**src/rtl/instr_encoder_loader_if.sv**
```systemverilog
// rtl/instr_encoder_loader_if.sv - instruction-field stream into the encoder/loader
interface instr_encoder_loader_if;
    logic        in_valid;
    logic        in_ready;
    logic [6:0]  in_op;
    logic [2:0]  in_funct3;
    logic        in_funct7b5;
    logic [4:0]  in_rd;
    logic [4:0]  in_rs1;
    logic [4:0]  in_rs2;
    logic [31:0] in_imm;

    modport master (
        output in_valid, in_op, in_funct3, in_funct7b5, in_rd, in_rs1, in_rs2, in_imm,
        input  in_ready
    );

    modport slave (
        input  in_valid, in_op, in_funct3, in_funct7b5, in_rd, in_rs1, in_rs2, in_imm,
        output in_ready
    );
endinterface

```
**src/rtl/instr_encoder_loader.sv**
```systemverilog
// rtl/instr_encoder_loader.sv - encodes RV32I field descriptions and writes them into instruction memory
module instr_encoder_loader #(
    parameter int ADDR_W = 6
) (
    input  logic                clk,
    input  logic                reset,
    input  logic                start,
    input  logic [ADDR_W-1:0]   base_addr,
    input  logic [ADDR_W:0]     count,
    instr_encoder_loader_if.slave bus,
    output logic                imem_we,
    output logic [ADDR_W-1:0]   imem_addr,
    output logic [31:0]         imem_wdata,
    output logic                busy,
    output logic                done,
    output logic                err
);

    localparam logic [6:0] OP_R      = 7'b0110011;
    localparam logic [6:0] OP_IMM    = 7'b0010011;
    localparam logic [6:0] OP_LOAD   = 7'b0000011;
    localparam logic [6:0] OP_JALR   = 7'b1100111;
    localparam logic [6:0] OP_STORE  = 7'b0100011;
    localparam logic [6:0] OP_BRANCH = 7'b1100011;
    localparam logic [6:0] OP_LUI    = 7'b0110111;
    localparam logic [6:0] OP_JAL    = 7'b1101111;

    typedef enum logic [1:0] {IDLE, RUN, FIN, DONE} state_t;

    state_t              state;
    logic [ADDR_W-1:0]   addr;
    logic [ADDR_W:0]     remaining;
    logic [31:0]         enc;
    logic                legal;
    logic                accept;

    logic [6:0]  op;
    logic [2:0]  f3;
    logic [4:0]  rd, rs1, rs2;
    logic [31:0] imm;

    assign op  = bus.in_op;
    assign f3  = bus.in_funct3;
    assign rd  = bus.in_rd;
    assign rs1 = bus.in_rs1;
    assign rs2 = bus.in_rs2;
    assign imm = bus.in_imm;

    assign accept = bus.in_valid && bus.in_ready;

    always_comb begin
        legal = 1'b1;
        enc   = '0;
        case (op)
            OP_R:      enc = {1'b0, bus.in_funct7b5, 5'b00000, rs2, rs1, f3, rd, op};
            OP_IMM: begin
                enc = {imm[11:0], rs1, f3, rd, op};
                // Shift-immediates carry the shift kind in funct7, not in the immediate.
                if (f3 == 3'b101)
                    enc[31:25] = {1'b0, bus.in_funct7b5, 5'b00000};
                else if (f3 == 3'b001)
                    enc[31:25] = 7'b0000000;
            end
            OP_LOAD:   enc = {imm[11:0], rs1, f3, rd, op};
            OP_JALR:   enc = {imm[11:0], rs1, 3'b000, rd, op};
            OP_STORE:  enc = {imm[11:5], rs2, rs1, f3, imm[4:0], op};
            OP_BRANCH: enc = {imm[12], imm[10:5], rs2, rs1, f3, imm[4:1], imm[11], op};
            OP_LUI:    enc = {imm[31:12], rd, op};
            OP_JAL:    enc = {imm[20], imm[10:1], imm[11], imm[19:12], rd, op};
            default:   legal = 1'b0;
        endcase
    end

    always_ff @(posedge clk or negedge reset) begin
        if (!reset) begin
            state        <= IDLE;
            addr         <= '0;
            remaining    <= '0;
            bus.in_ready <= 1'b0;
            imem_we      <= 1'b0;
            imem_addr    <= '0;
            imem_wdata   <= '0;
            busy         <= 1'b0;
            done         <= 1'b0;
            err          <= 1'b0;
        end else begin
            imem_we <= 1'b0;
            done    <= 1'b0;
            case (state)
                IDLE: begin
                    if (start) begin
                        addr      <= base_addr;
                        remaining <= count;
                        err       <= 1'b0;
                        busy      <= 1'b1;
                        if (count != '0) begin
                            state        <= RUN;
                            bus.in_ready <= 1'b1;
                        end else begin
                            state <= FIN;
                        end
                    end
                end
                RUN: begin
                    if (accept) begin
                        if (legal) begin
                            imem_we    <= 1'b1;
                            imem_addr  <= addr;
                            imem_wdata <= enc;
                            addr       <= addr + 1'b1;
                            remaining  <= remaining - 1'b1;
                            if (remaining == {{ADDR_W{1'b0}}, 1'b1}) begin
                                state        <= FIN;
                                bus.in_ready <= 1'b0;
                            end
                        end else begin
                            err <= 1'b1;
                        end
                    end
                end
                FIN: begin
                    state <= DONE;
                    done  <= 1'b1;
                end
                DONE: begin
                    state <= IDLE;
                    busy  <= 1'b0;
                end
                default: begin
                    state        <= IDLE;
                    busy         <= 1'b0;
                    bus.in_ready <= 1'b0;
                end
            endcase
        end
    end

endmodule

```
**src/flat_wrapper.sv**
```systemverilog
// flat-port wrapper written by rule: the top's interface ports become plain ports
module instr_encoder_loader_flat 
#(
    parameter int ADDR_W = 6
)
  (clk, reset, start, base_addr, count, imem_we, imem_addr, imem_wdata, busy, done, err, bus_in_valid, bus_in_op, bus_in_funct3, bus_in_funct7b5, bus_in_rd, bus_in_rs1, bus_in_rs2, bus_in_imm, bus_in_ready);
  instr_encoder_loader_if bus_i ();
  input  logic clk;
  input  logic reset;
  input  logic start;
  input  logic [ADDR_W-1:0] base_addr;
  input  logic [ADDR_W:0] count;
  output logic imem_we;
  output logic [ADDR_W-1:0] imem_addr;
  output logic [31:0] imem_wdata;
  output logic busy;
  output logic done;
  output logic err;
  input wire logic [$bits(bus_i.in_valid)-1:0] bus_in_valid;
  input wire logic [$bits(bus_i.in_op)-1:0] bus_in_op;
  input wire logic [$bits(bus_i.in_funct3)-1:0] bus_in_funct3;
  input wire logic [$bits(bus_i.in_funct7b5)-1:0] bus_in_funct7b5;
  input wire logic [$bits(bus_i.in_rd)-1:0] bus_in_rd;
  input wire logic [$bits(bus_i.in_rs1)-1:0] bus_in_rs1;
  input wire logic [$bits(bus_i.in_rs2)-1:0] bus_in_rs2;
  input wire logic [$bits(bus_i.in_imm)-1:0] bus_in_imm;
  output wire logic [$bits(bus_i.in_ready)-1:0] bus_in_ready;
  assign bus_i.in_valid = bus_in_valid;
  assign bus_i.in_op = bus_in_op;
  assign bus_i.in_funct3 = bus_in_funct3;
  assign bus_i.in_funct7b5 = bus_in_funct7b5;
  assign bus_i.in_rd = bus_in_rd;
  assign bus_i.in_rs1 = bus_in_rs1;
  assign bus_i.in_rs2 = bus_in_rs2;
  assign bus_i.in_imm = bus_in_imm;
  assign bus_in_ready = bus_i.in_ready;
  instr_encoder_loader #(.ADDR_W(ADDR_W)) u_core (.clk(clk), .reset(reset), .start(start), .base_addr(base_addr), .count(count), .bus(bus_i), .imem_we(imem_we), .imem_addr(imem_addr), .imem_wdata(imem_wdata), .busy(busy), .done(done), .err(err));
endmodule
```
**config.mk**
```make
export PLATFORM = ihp-sg13g2
export DESIGN_NAME = instr_encoder_loader_flat
export DESIGN_NICKNAME = d
export VERILOG_FILES = /design/src/rtl/instr_encoder_loader_if.sv /design/src/rtl/instr_encoder_loader.sv /design/src/flat_wrapper.sv
export SDC_FILE = /design/constraint.sdc
export NUM_CORES = 1
export LEC_CHECK = 0
export BUFFER_PORTS_ARGS = -buffer_cell sg13g2_buf_1
export CELL_PAD_IN_SITES_DETAIL_PLACEMENT = 0
export CELL_PAD_IN_SITES_GLOBAL_PLACEMENT = 1
export CORE_UTILIZATION = 40
export DETAILED_ROUTE_END_ITERATION = 7
export GPL_TIMING_DRIVEN = 1
export PLACE_DENSITY_LB_ADDON = 0.1
export SKIP_CTS_REPAIR_TIMING = 1
export SLEW_MARGIN = 20
export SYNTH_ARGS = -nofsm -noshare
export SYNTH_HDL_FRONTEND = slang
export SYNTH_SLANG_ARGS = --single-unit
```
**constraint.sdc**
```tcl
create_clock -name clk -period 1.9 [get_ports clk]
set_input_delay 0.285 -clock clk [delete_from_list [all_inputs] [get_ports clk]]
set_output_delay 0.285 -clock clk [all_outputs]
set_load 0.02 [all_outputs]
```
==> results of run 1 <==
[final timing paths]
| check | from | endpoint | slack, ns |
|---|---|---|---|
| worst min-delay path | base_addr[5] | u_core.addr[5] | 0.14 |
| worst max-delay path | bus_in_op[4] | u_core.remaining[2] | 0.55 |
| max in group asynchronous | reset | u_core.imem_wdata[31] | 1.17 |
| worst max register to register | u_core.state[0] | u_core.addr[5] | 0.60 |
| min in group asynchronous | reset | u_core.imem_addr[1] | 0.19 |
| worst min register to register | u_core.imem_addr[4] | u_core.imem_addr[4] | 0.28 |
[registers in the layout, indices dropped and copies added (netlist names), 2 cells and up]
name and count:
u_core.imem_wdata 31, u_core.state 2, u_core.remaining 7, u_core.addr 6
u_core.imem_addr 6
[per-stage QoR]
stage / cell area, um^2 / power [mW] / util
CTS: 6860 / 3.87 / 0.517
floorplan: 5520 / 2.58 / -
finish: 6860 / 3.84 / 0.517
global route: 6860 / 4.03 / 0.517
detailed placement: 6430 / 2.86 / 0.484
global placement: 6430 / 2.85 / 0.484
[kinds of logic after synthesis]
logic type | Yosys count | share of synthesized area
simple gates | 128 | 0.209
compound gates | 104 | 0.190
flops | 57 | 0.506
buf+inv | 35 | 0.0526
mux | 13 | 0.0428
[where the power goes]
| part | internal (mW) | switching, mW |
|---|---|---|
| logic | 0.268 | 0.390 |
| registers | 2.05 | 0.133 |
| clock network | 0.644 | 0.358 |
[worst max-delay path: cells and delay by family]
| family | cells | cell delay [ns] |
|---|---|---|
| buffers and inverters | 3 | 0.36 |
| AOI/OAI and AO/OA | 2 | 0.29 |
| and+or+nand+nor | 4 | 0.58 |
[layout by cell type, fill, tap and decap left out, types with 8 or more instances in the layout]
cell type	n
inv_1	22
dfrbpq_1	57
nand2_1	28
a21oi_1	24
buf_1	150
nor2_1	33
o21ai_1	41
a22oi_1	29
and2_1	10
buf_8	16
nor3_1	9
nand2b_1	8
mux2_1	13
[routing by layer]
metal | vias to the layer above | global-route usage | part of all wire
Metal1 | 1554 | - | -
Metal2 | 1273 | 0.183 | 0.50
Metal3 | 30 | 0.143 | 0.49
Metal4 | 0 | 0 | 0.012
Metal5 | - | 0 | 0
[area by class of cell]
cell class | instances | share of cell area
Sequential cell | 57 | 0.407
Multi-Input combinational cell | 245 | 0.355
Timing Repair Buffer | 152 | 0.162
Clock buffer | 17 | 0.0571
Inverter | 16 | 0.0135
Clock inverter | 7 | 0.00555
==> impl_metrics.yaml, run 1 <==
outcome:
  status: "finished with violations"
  violations: "max-fanout violations"
drt:
  wl_metal3_um: 6560
  vias: 2857
  drt-vias-per-instance: 5.78
  avgRoutedWirePerCell_um: 27.1
  metal4_length_um: 155
  metal2Wirelength_um: 6670
  drt_iter0_markers: 145
  drcViolationCount: 0
  drtAntennaViolNets: 0
  routed_wl_um: 13400
  first_pass_iters: 4
sta:
  period_share: 0.709
  worst_slew_pin_slew_ns: 0.355
  skew_ns: 0.00258
  max_freq_mhz: 742
  rsz0062_at_grt: "no"
  drv_fanout: 1
  report.final.hold_viol_count: 0
  setup_viol: 0
  fin_ws_ns: 0.553
  worst_hold_slack_ns: 0.135
  min_period_ns: 1.35
  tns_ns: 0
  slew_headroom: 0.858
  slew_viol_final: 0
synth:
  netlist_top_cells_count: "dfrbpq_1 (57), o21ai_1 (41), nor2_1 (33), a22oi_1 (29), nand2_1 (28)"
  synth_seq_cells: 57
  synth_top_cell_area_share: 0.506
  synth_cells: 337
  synth_cell_types: 31
  synth.net_count: 412
  avgSynthCellArea_um2: 16.4
  synth_area_leaders: "dfrbpq_1 (51%), o21ai_1 (6.7%), a22oi_1 (5.7%)"
  ys_seq_area_frac: 0.506
  synthFlopType: "dfrbpq_1"
  yosysMostFrequentCell: "dfrbpq_1"
  synth.cell_area_um2: 5520
  yosysWarnings: 1
  synth_top_area_cell: "dfrbpq_1"
grt:
  grt_max_degree: 17
  grt_use_total: 0.0805
  grt_pass1_vias: 3155
  grt_overflow: 0
  grt_pass1_wl_um: 20900
  grt_antenna_before_repair: 0
pwr:
  leakagePower_nw: 430
  powerDensity_nw_per_um2: 560
  vdd_drop_max_mv: 5.13
clock_tree:
  clock_path_buffers: 2
  cts_sinks: 57
  htreeDepth: 4
  cts_root_buf: "buf_4"
  insertion_delay_ns: 0.33
  cts_tree: "built"
  clk_pin_slew_ns: 0.03
  numCtsBuffers: 17
setup_path:
  critPathKind: "input pin to flip-flop"
  path_common_cell: "buf_1"
  worst-endpoint-required_ns: 2.08
  crit_chain: "buf_1 > nand2b_1 > nor4_2 > a21o_2 > nand2_2 > inv_4 > buf_1 > nand2_1 > a221oi_1"
  end_kind: "flip-flop"
  arrival_ns: 1.53
  crit_fanout: 8
  cpPeakStageDelay_ns: 0.24
  crit_slowest_cell: "nor4_2"
  startpoint_type: "input pin"
  worst-r2r-cell-count: 6
placement:
  dp_slack_ns: 0.238
  gp_congestion: 0.565
  io_buffers: 117
  hpwl_um: 11000
  placedCellCount: 470
floorplan:
  taps: 0
  initial_core_util: 0.415
  die_w_um: 152
  ios: 118
  design.die.area_um2: 23200
  die_h_um: 152
  rows: 30
  core_area_um2: 13300
hold_path:
  holdCritPathClass: "input pin to flip-flop"
  whs_path_depth: 3
cells_and_area:
  fill_cells: 801
  multi_input_comb_area_um2: 2430
  finalNetCount: 564
  drive_above_1_share: 0.0567
  insertedDiodeCount: 0
  seq_area_um2: 2790
  layout.cells.non_filler: 494
  syn_to_final_growth_pct: 24.4
run:
  drv_cap: 0
Power figures use the tool's default switching activity.
==> inputs of run 2 (changes only) <==
--- a/config.mk
+++ b/config.mk
@@ -8,7 +8,7 @@
 export BUFFER_PORTS_ARGS = -buffer_cell sg13g2_buf_1
 export CELL_PAD_IN_SITES_DETAIL_PLACEMENT = 0
 export CELL_PAD_IN_SITES_GLOBAL_PLACEMENT = 1
-export CORE_UTILIZATION = 40
+export CORE_UTILIZATION = 36
 export DETAILED_ROUTE_END_ITERATION = 7
 export GPL_TIMING_DRIVEN = 1
 export PLACE_DENSITY_LB_ADDON = 0.1
==> constraint.sdc (replaced) <==
create_clock -name clk -period 1.1 [get_ports clk]
set_input_delay 0.165 -clock clk [delete_from_list [all_inputs] [get_ports clk]]
set_output_delay 0.165 -clock clk [all_outputs]
set_load 0.02 [all_outputs]
==> impl_metrics.yaml, run 2 (synthesis gave the netlist of run 1 again) <==
sta:
  skew_ns: 0.00359
  drv_fanout: 1
  worst_hold_slack_ns: 0.0268
  slew_viol_final: 0
  min_period_ns: 1.10
  max_freq_mhz: 913
  worst_slew_pin_slew_ns: 0.211
  period_share: 0.996
  setup_viol: 0
  slew_headroom: 0.916
  rsz0062_at_grt: "yes"
  report.final.hold_viol_count: 0
cells_and_area:
  layout.cells.non_filler: 555
  layout_commonest_cell: "buf_1"
  fin_area_um2: 7650
  max_flop_register: "u_core.imem_wdata"
  final_util: 0.512
  largest_reg_flops: 31
  drive_above_1_share: 0.135
  reg_top3: "u_core.imem_wdata (31), u_core.remaining (7)"
  fill_cells: 900
  insertedDiodeCount: 0
  finalNetCount: 625
  layout_common_cells: "buf_1 (175), dfrbpq_1 (55), o21ai_1 (41), nor2_1 (31), a22oi_1 (29)"
  syn_to_final_growth_pct: 38.6
hold_path:
  whs_path_depth: 3
  hp-start: "base_addr[5]"
  holdCritPathClass: "input pin to flip-flop"
setup_path:
  arrival_ns: 1.28
  critPathKind: "flip-flop to flip-flop"
  worst-r2r-cell-count: 6
  crit_chain: "nand2b_2 > nor4_2 > nand4_1 > buf_2 > buf_2 > a221oi_1"
  path_common_cell: "buf_2"
  cpLargestDelayFamily: "simple AND/OR/NAND/NOR gates"
  crit_slowest_cell: "dfrbpq_2"
  r2r-start: "u_core.state[1]"
  startpoint_type: "flip-flop"
  crit_start: "u_core.state[1]"
  path_buf_inv: 2
  crit_cells: 6
  worst-endpoint-required_ns: 1.29
  end_kind: "flip-flop"
  cpPeakStageDelay_ns: 0.19
  crit_fanout: 4
placement:
  io_buffers: 117
  postPlaceCellArea_um2: 7060
  hpwl_um: 11900
  placedCellCount: 524
  gp_congestion: 0.573
clock_tree:
  clock_path_buffers: 2
  cts_tree: "built"
  numCtsBuffers: 17
  cts_root_buf: "buf_4"
  insertion_delay_ns: 0.33
  htreeDepth: 4
  clk_pin_slew_ns: 0.03
  cts_sinks: 57
pwr:
  p_switching_mw: 1.59
  vdd_drop_max_mv: 13.0
  leakagePower_nw: 493
  pwr-share-seq: 0.553
  powerDensity_nw_per_um2: 888
  power_frac_clock: 0.258
  p_int_mw: 5.20
  power.share.switching: 0.234
  combPwrFrac: 0.189
grt:
  grt_pass1_vias: 3262
  grt_antenna_before_repair: 0
  grt_max_degree: 17
  grt_use_total: 0.0770
  grt_overflow: 0
  grt_pass1_wl_um: 22100
drt:
  drt-vias-per-instance: 5.65
  avgRoutedWirePerCell_um: 25.8
  first_pass_iters: 4
  drcViolationCount: 0
  routed_wl_um: 14300
  drt_iter0_markers: 214
  vias: 3138
  drtAntennaViolNets: 0
floorplan:
  taps: 0
  die_w_um: 159
  design.die.area_um2: 25200
  initial_core_util: 0.370
  rows: 32
  die_h_um: 159
  ios: 118
  core_area_um2: 14900
outcome:
  status: "finished with violations"
  violations: "max-fanout violations"
run:
  drv_cap: 0
[run 2: changes by cell type in the layout (fill, tap and decap cells not counted), sizes merged]
cell | before | now
buf | 169 | 230
[run 2: routing by layer]
metal	up-vias	wire length, um	track usage
Metal4	2	273	0
Metal5	-	5	0
Metal2	1401	7350	0.187
Metal1	1680	-	-
Metal3	55	6670	0.128
[run 2: area by class of cell]
class	instances	area (um^2)	area share
clock buffer	17	392	0.0513
clock inverter	7	38.1	0.00498
inverter	16	92.5	0.0121
multi-input combinational	245	2480	0.324
sequential	57	2800	0.366
timing repair buffer	213	1850	0.242
[run 2: path summary, 6_finish.rpt]
kind / slack, ns / end
worst max-delay path: 0.005 / u_core.remaining[4]
max in group asynchronous: 0.68 / u_core.imem_addr[4]
worst max register to register: 0.005 / u_core.remaining[4]
worst min register to register: 0.28 / u_core.imem_wdata[18]
min in group asynchronous: 0.05 / u_core.imem_addr[0]
worst min-delay path: 0.03 / u_core.addr[5]
[run 2: power by group through the flow]
| stage | registers [mW] | clock network (mW) | logic (mW) |
|---|---|---|---|
| finish | 3.75 | 1.75 | 1.29 |
| detailed placement | 3.77 | 0 | 1.27 |
| floorplan | 3.92 | 0 | 0.545 |
| global placement | 3.76 | 0 | 1.26 |
| CTS | 3.75 | 1.79 | 1.27 |
| global route | 3.81 | 1.88 | 1.44 |
[run 2: metrics by stage]
stage	setup slack, ns	power [mW]	TNS, ns
final	0.00485	6.79	0
after detailed placement	-0.197	5.04	-6.08
after global placement	-0.224	5.02	-5.80
after floorplan	-0.0264	4.46	-0.178
after global routing	-0.0455	7.12	-0.186
after CTS	-0.219	6.81	-0.760
[run 2: tightest hold or removal path, cell delays in order]
cell and delay (ns):
buf_1 0.06, inv_1 0.03, a221oi_1 0.06
==> inputs of run 3 (changes only) <==
--- a/config.mk
+++ b/config.mk
@@ -11,7 +11,9 @@
 export CORE_UTILIZATION = 36
 export DETAILED_ROUTE_END_ITERATION = 7
 export GPL_TIMING_DRIVEN = 1
+export HOLD_SLACK_MARGIN = 0.1
 export PLACE_DENSITY_LB_ADDON = 0.1
+export RECOVER_POWER = 50
 export SKIP_CTS_REPAIR_TIMING = 1
 export SLEW_MARGIN = 20
 export SYNTH_ARGS = -nofsm -noshare
==> impl_metrics.yaml, run 3 (synthesis gave the netlist of run 1 again) <==
outcome:
  status: "finished with violations"
  violations: "max-fanout violations"
drt:
  routed_wl_um: 14900
  first_pass_iters: 4
  drcViolationCount: 0
  drtAntennaViolNets: 0
  vias: 3277
  avgRoutedWirePerCell_um: 25.0
  drt-vias-per-instance: 5.48
  drt_iter0_markers: 230
cells_and_area:
  insertedDiodeCount: 0
  syn_to_final_growth_pct: 51.1
  drive_above_1_share: 0.124
  largest_reg_flops: 31
  max_flop_register: "u_core.imem_wdata"
  layout_common_cells: "buf_1 (176), dfrbpq_1 (55), dlygate4sd3_1 (43), o21ai_1 (41), nor2_1 (31)"
  finalNetCount: 668
  layout_commonest_cell: "buf_1"
  reg_top3: "u_core.imem_wdata (31), u_core.remaining (7)"
  final_util: 0.558
floorplan:
  core_area_um2: 14900
  ios: 118
  rows: 32
  die_h_um: 159
  design.die.area_um2: 25200
  initial_core_util: 0.370
  taps: 0
  die_w_um: 159
setup_path:
  worst-r2r-cell-count: 6
  worst-endpoint-required_ns: 1.31
  r2r_slack_ns: 0.009
  arrival_ns: 1.30
  r2r-start: "u_core.state[1]"
  crit_fanout: 4
  cpLargestDelayFamily: "simple AND/OR/NAND/NOR gates"
  critPathKind: "flip-flop to flip-flop"
  crit_chain: "nand2b_2 > nor4_2 > nand4_1 > buf_2 > nor2_2 > mux2_1"
  end_kind: "flip-flop"
  crit_slowest_cell: "dfrbpq_2"
  startpoint_type: "flip-flop"
  cpPeakStageDelay_ns: 0.19
  path_buf_inv: 1
  reg2reg_to: "u_core.remaining[5]"
clock_tree:
  cts_root_buf: "buf_4"
  cts_sinks: 57
  clock_path_buffers: 2
  insertion_delay_ns: 0.33
  htreeDepth: 4
  clk_pin_slew_ns: 0.03
  cts_tree: "built"
  numCtsBuffers: 17
sta:
  tns_ns: 0
  drv_fanout: 1
  report.final.hold_viol_count: 0
  skew_ns: 0.00430
  max_freq_mhz: 916
  worst_hold_slack_ns: 0.0985
  slew_headroom: 0.913
  rsz0062_at_grt: "yes"
  period_share: 0.992
  worst_slew_pin_slew_ns: 0.219
  slew_viol_final: 0
  min_period_ns: 1.09
  setup_viol: 0
pwr:
  vdd_drop_max_mv: 10.9
  leakagePower_nw: 472
  powerDensity_nw_per_um2: 827
placement:
  io_buffers: 117
  hpwl_um: 11900
  gp_congestion: 0.573
grt:
  grt_use_total: 0.0770
  grt_antenna_before_repair: 0
  grt_pass1_vias: 3262
  grt_max_degree: 17
  grt_overflow: 0
  grt_pass1_wl_um: 22100
run:
  drv_cap: 0
hold_path:
  whs_path_depth: 3
  hp-start: "bus_in_imm[12]"
  holdCritPathClass: "input pin to flip-flop"
  min_to: "u_core.imem_wdata[12]"
## run 3: power by group
part	switching [mW]	internal, mW
Combinational	0.749	0.633
Clock	0.638	1.11
Sequential	0.222	3.53
Total	1.61	5.28
## run 3: layer usage
metal   wire length (um)  vias up  global-route usage
Metal5                 0        -                   0
Metal4               387        0                   0
Metal2              7870     1461               0.187
Metal1                 -     1765                   -
Metal3              6690       51               0.128
## run 3: cell type report
type | instances | area, um^2
Fill cell | 826 | 6590
Sequential cell | 57 | 2800
Clock inverter | 7 | 38.1
Multi-Input combinational cell | 245 | 2480
Inverter | 16 | 92.5
Clock buffer | 17 | 392
Timing Repair Buffer | 256 | 2530
## run 3: worst min-delay path: cells and delay by family
family	cells	cell delay [ns]
buffers and inverters	1	0.07
AO/OA/AOI/OAI	2	0.14
## run 3: worst max-delay path by stage
stage,start,depth (start not counted),slack (ns),end
final,u_core.state[1],6,0.009,u_core.remaining[5]
after global routing,u_core.remaining[1],6,-0.05,u_core.remaining[4]
after CTS,u_core.state[1],5,-0.22,u_core.remaining[5]
after detailed placement,u_core.state[1],5,-0.20,u_core.remaining[5]
after global placement,u_core.state[1],5,-0.22,u_core.remaining[5]
after floorplan,bus_in_op[2],8,-0.03,u_core.imem_wdata[13]
## run 3: stage by stage
stage          std cells  area (um^2)  setup slack (ns)  total power, mW
6_report             598         8330           0.00880             6.89
5_1_grt              598         8330           -0.0461             7.22
4_1_cts              548         7490            -0.219             6.81
3_5_place_dp         524         7060            -0.197             5.04
3_3_place_gp         524         7060            -0.224             5.02
2_1_floorplan        337         5540           -0.0264             4.46
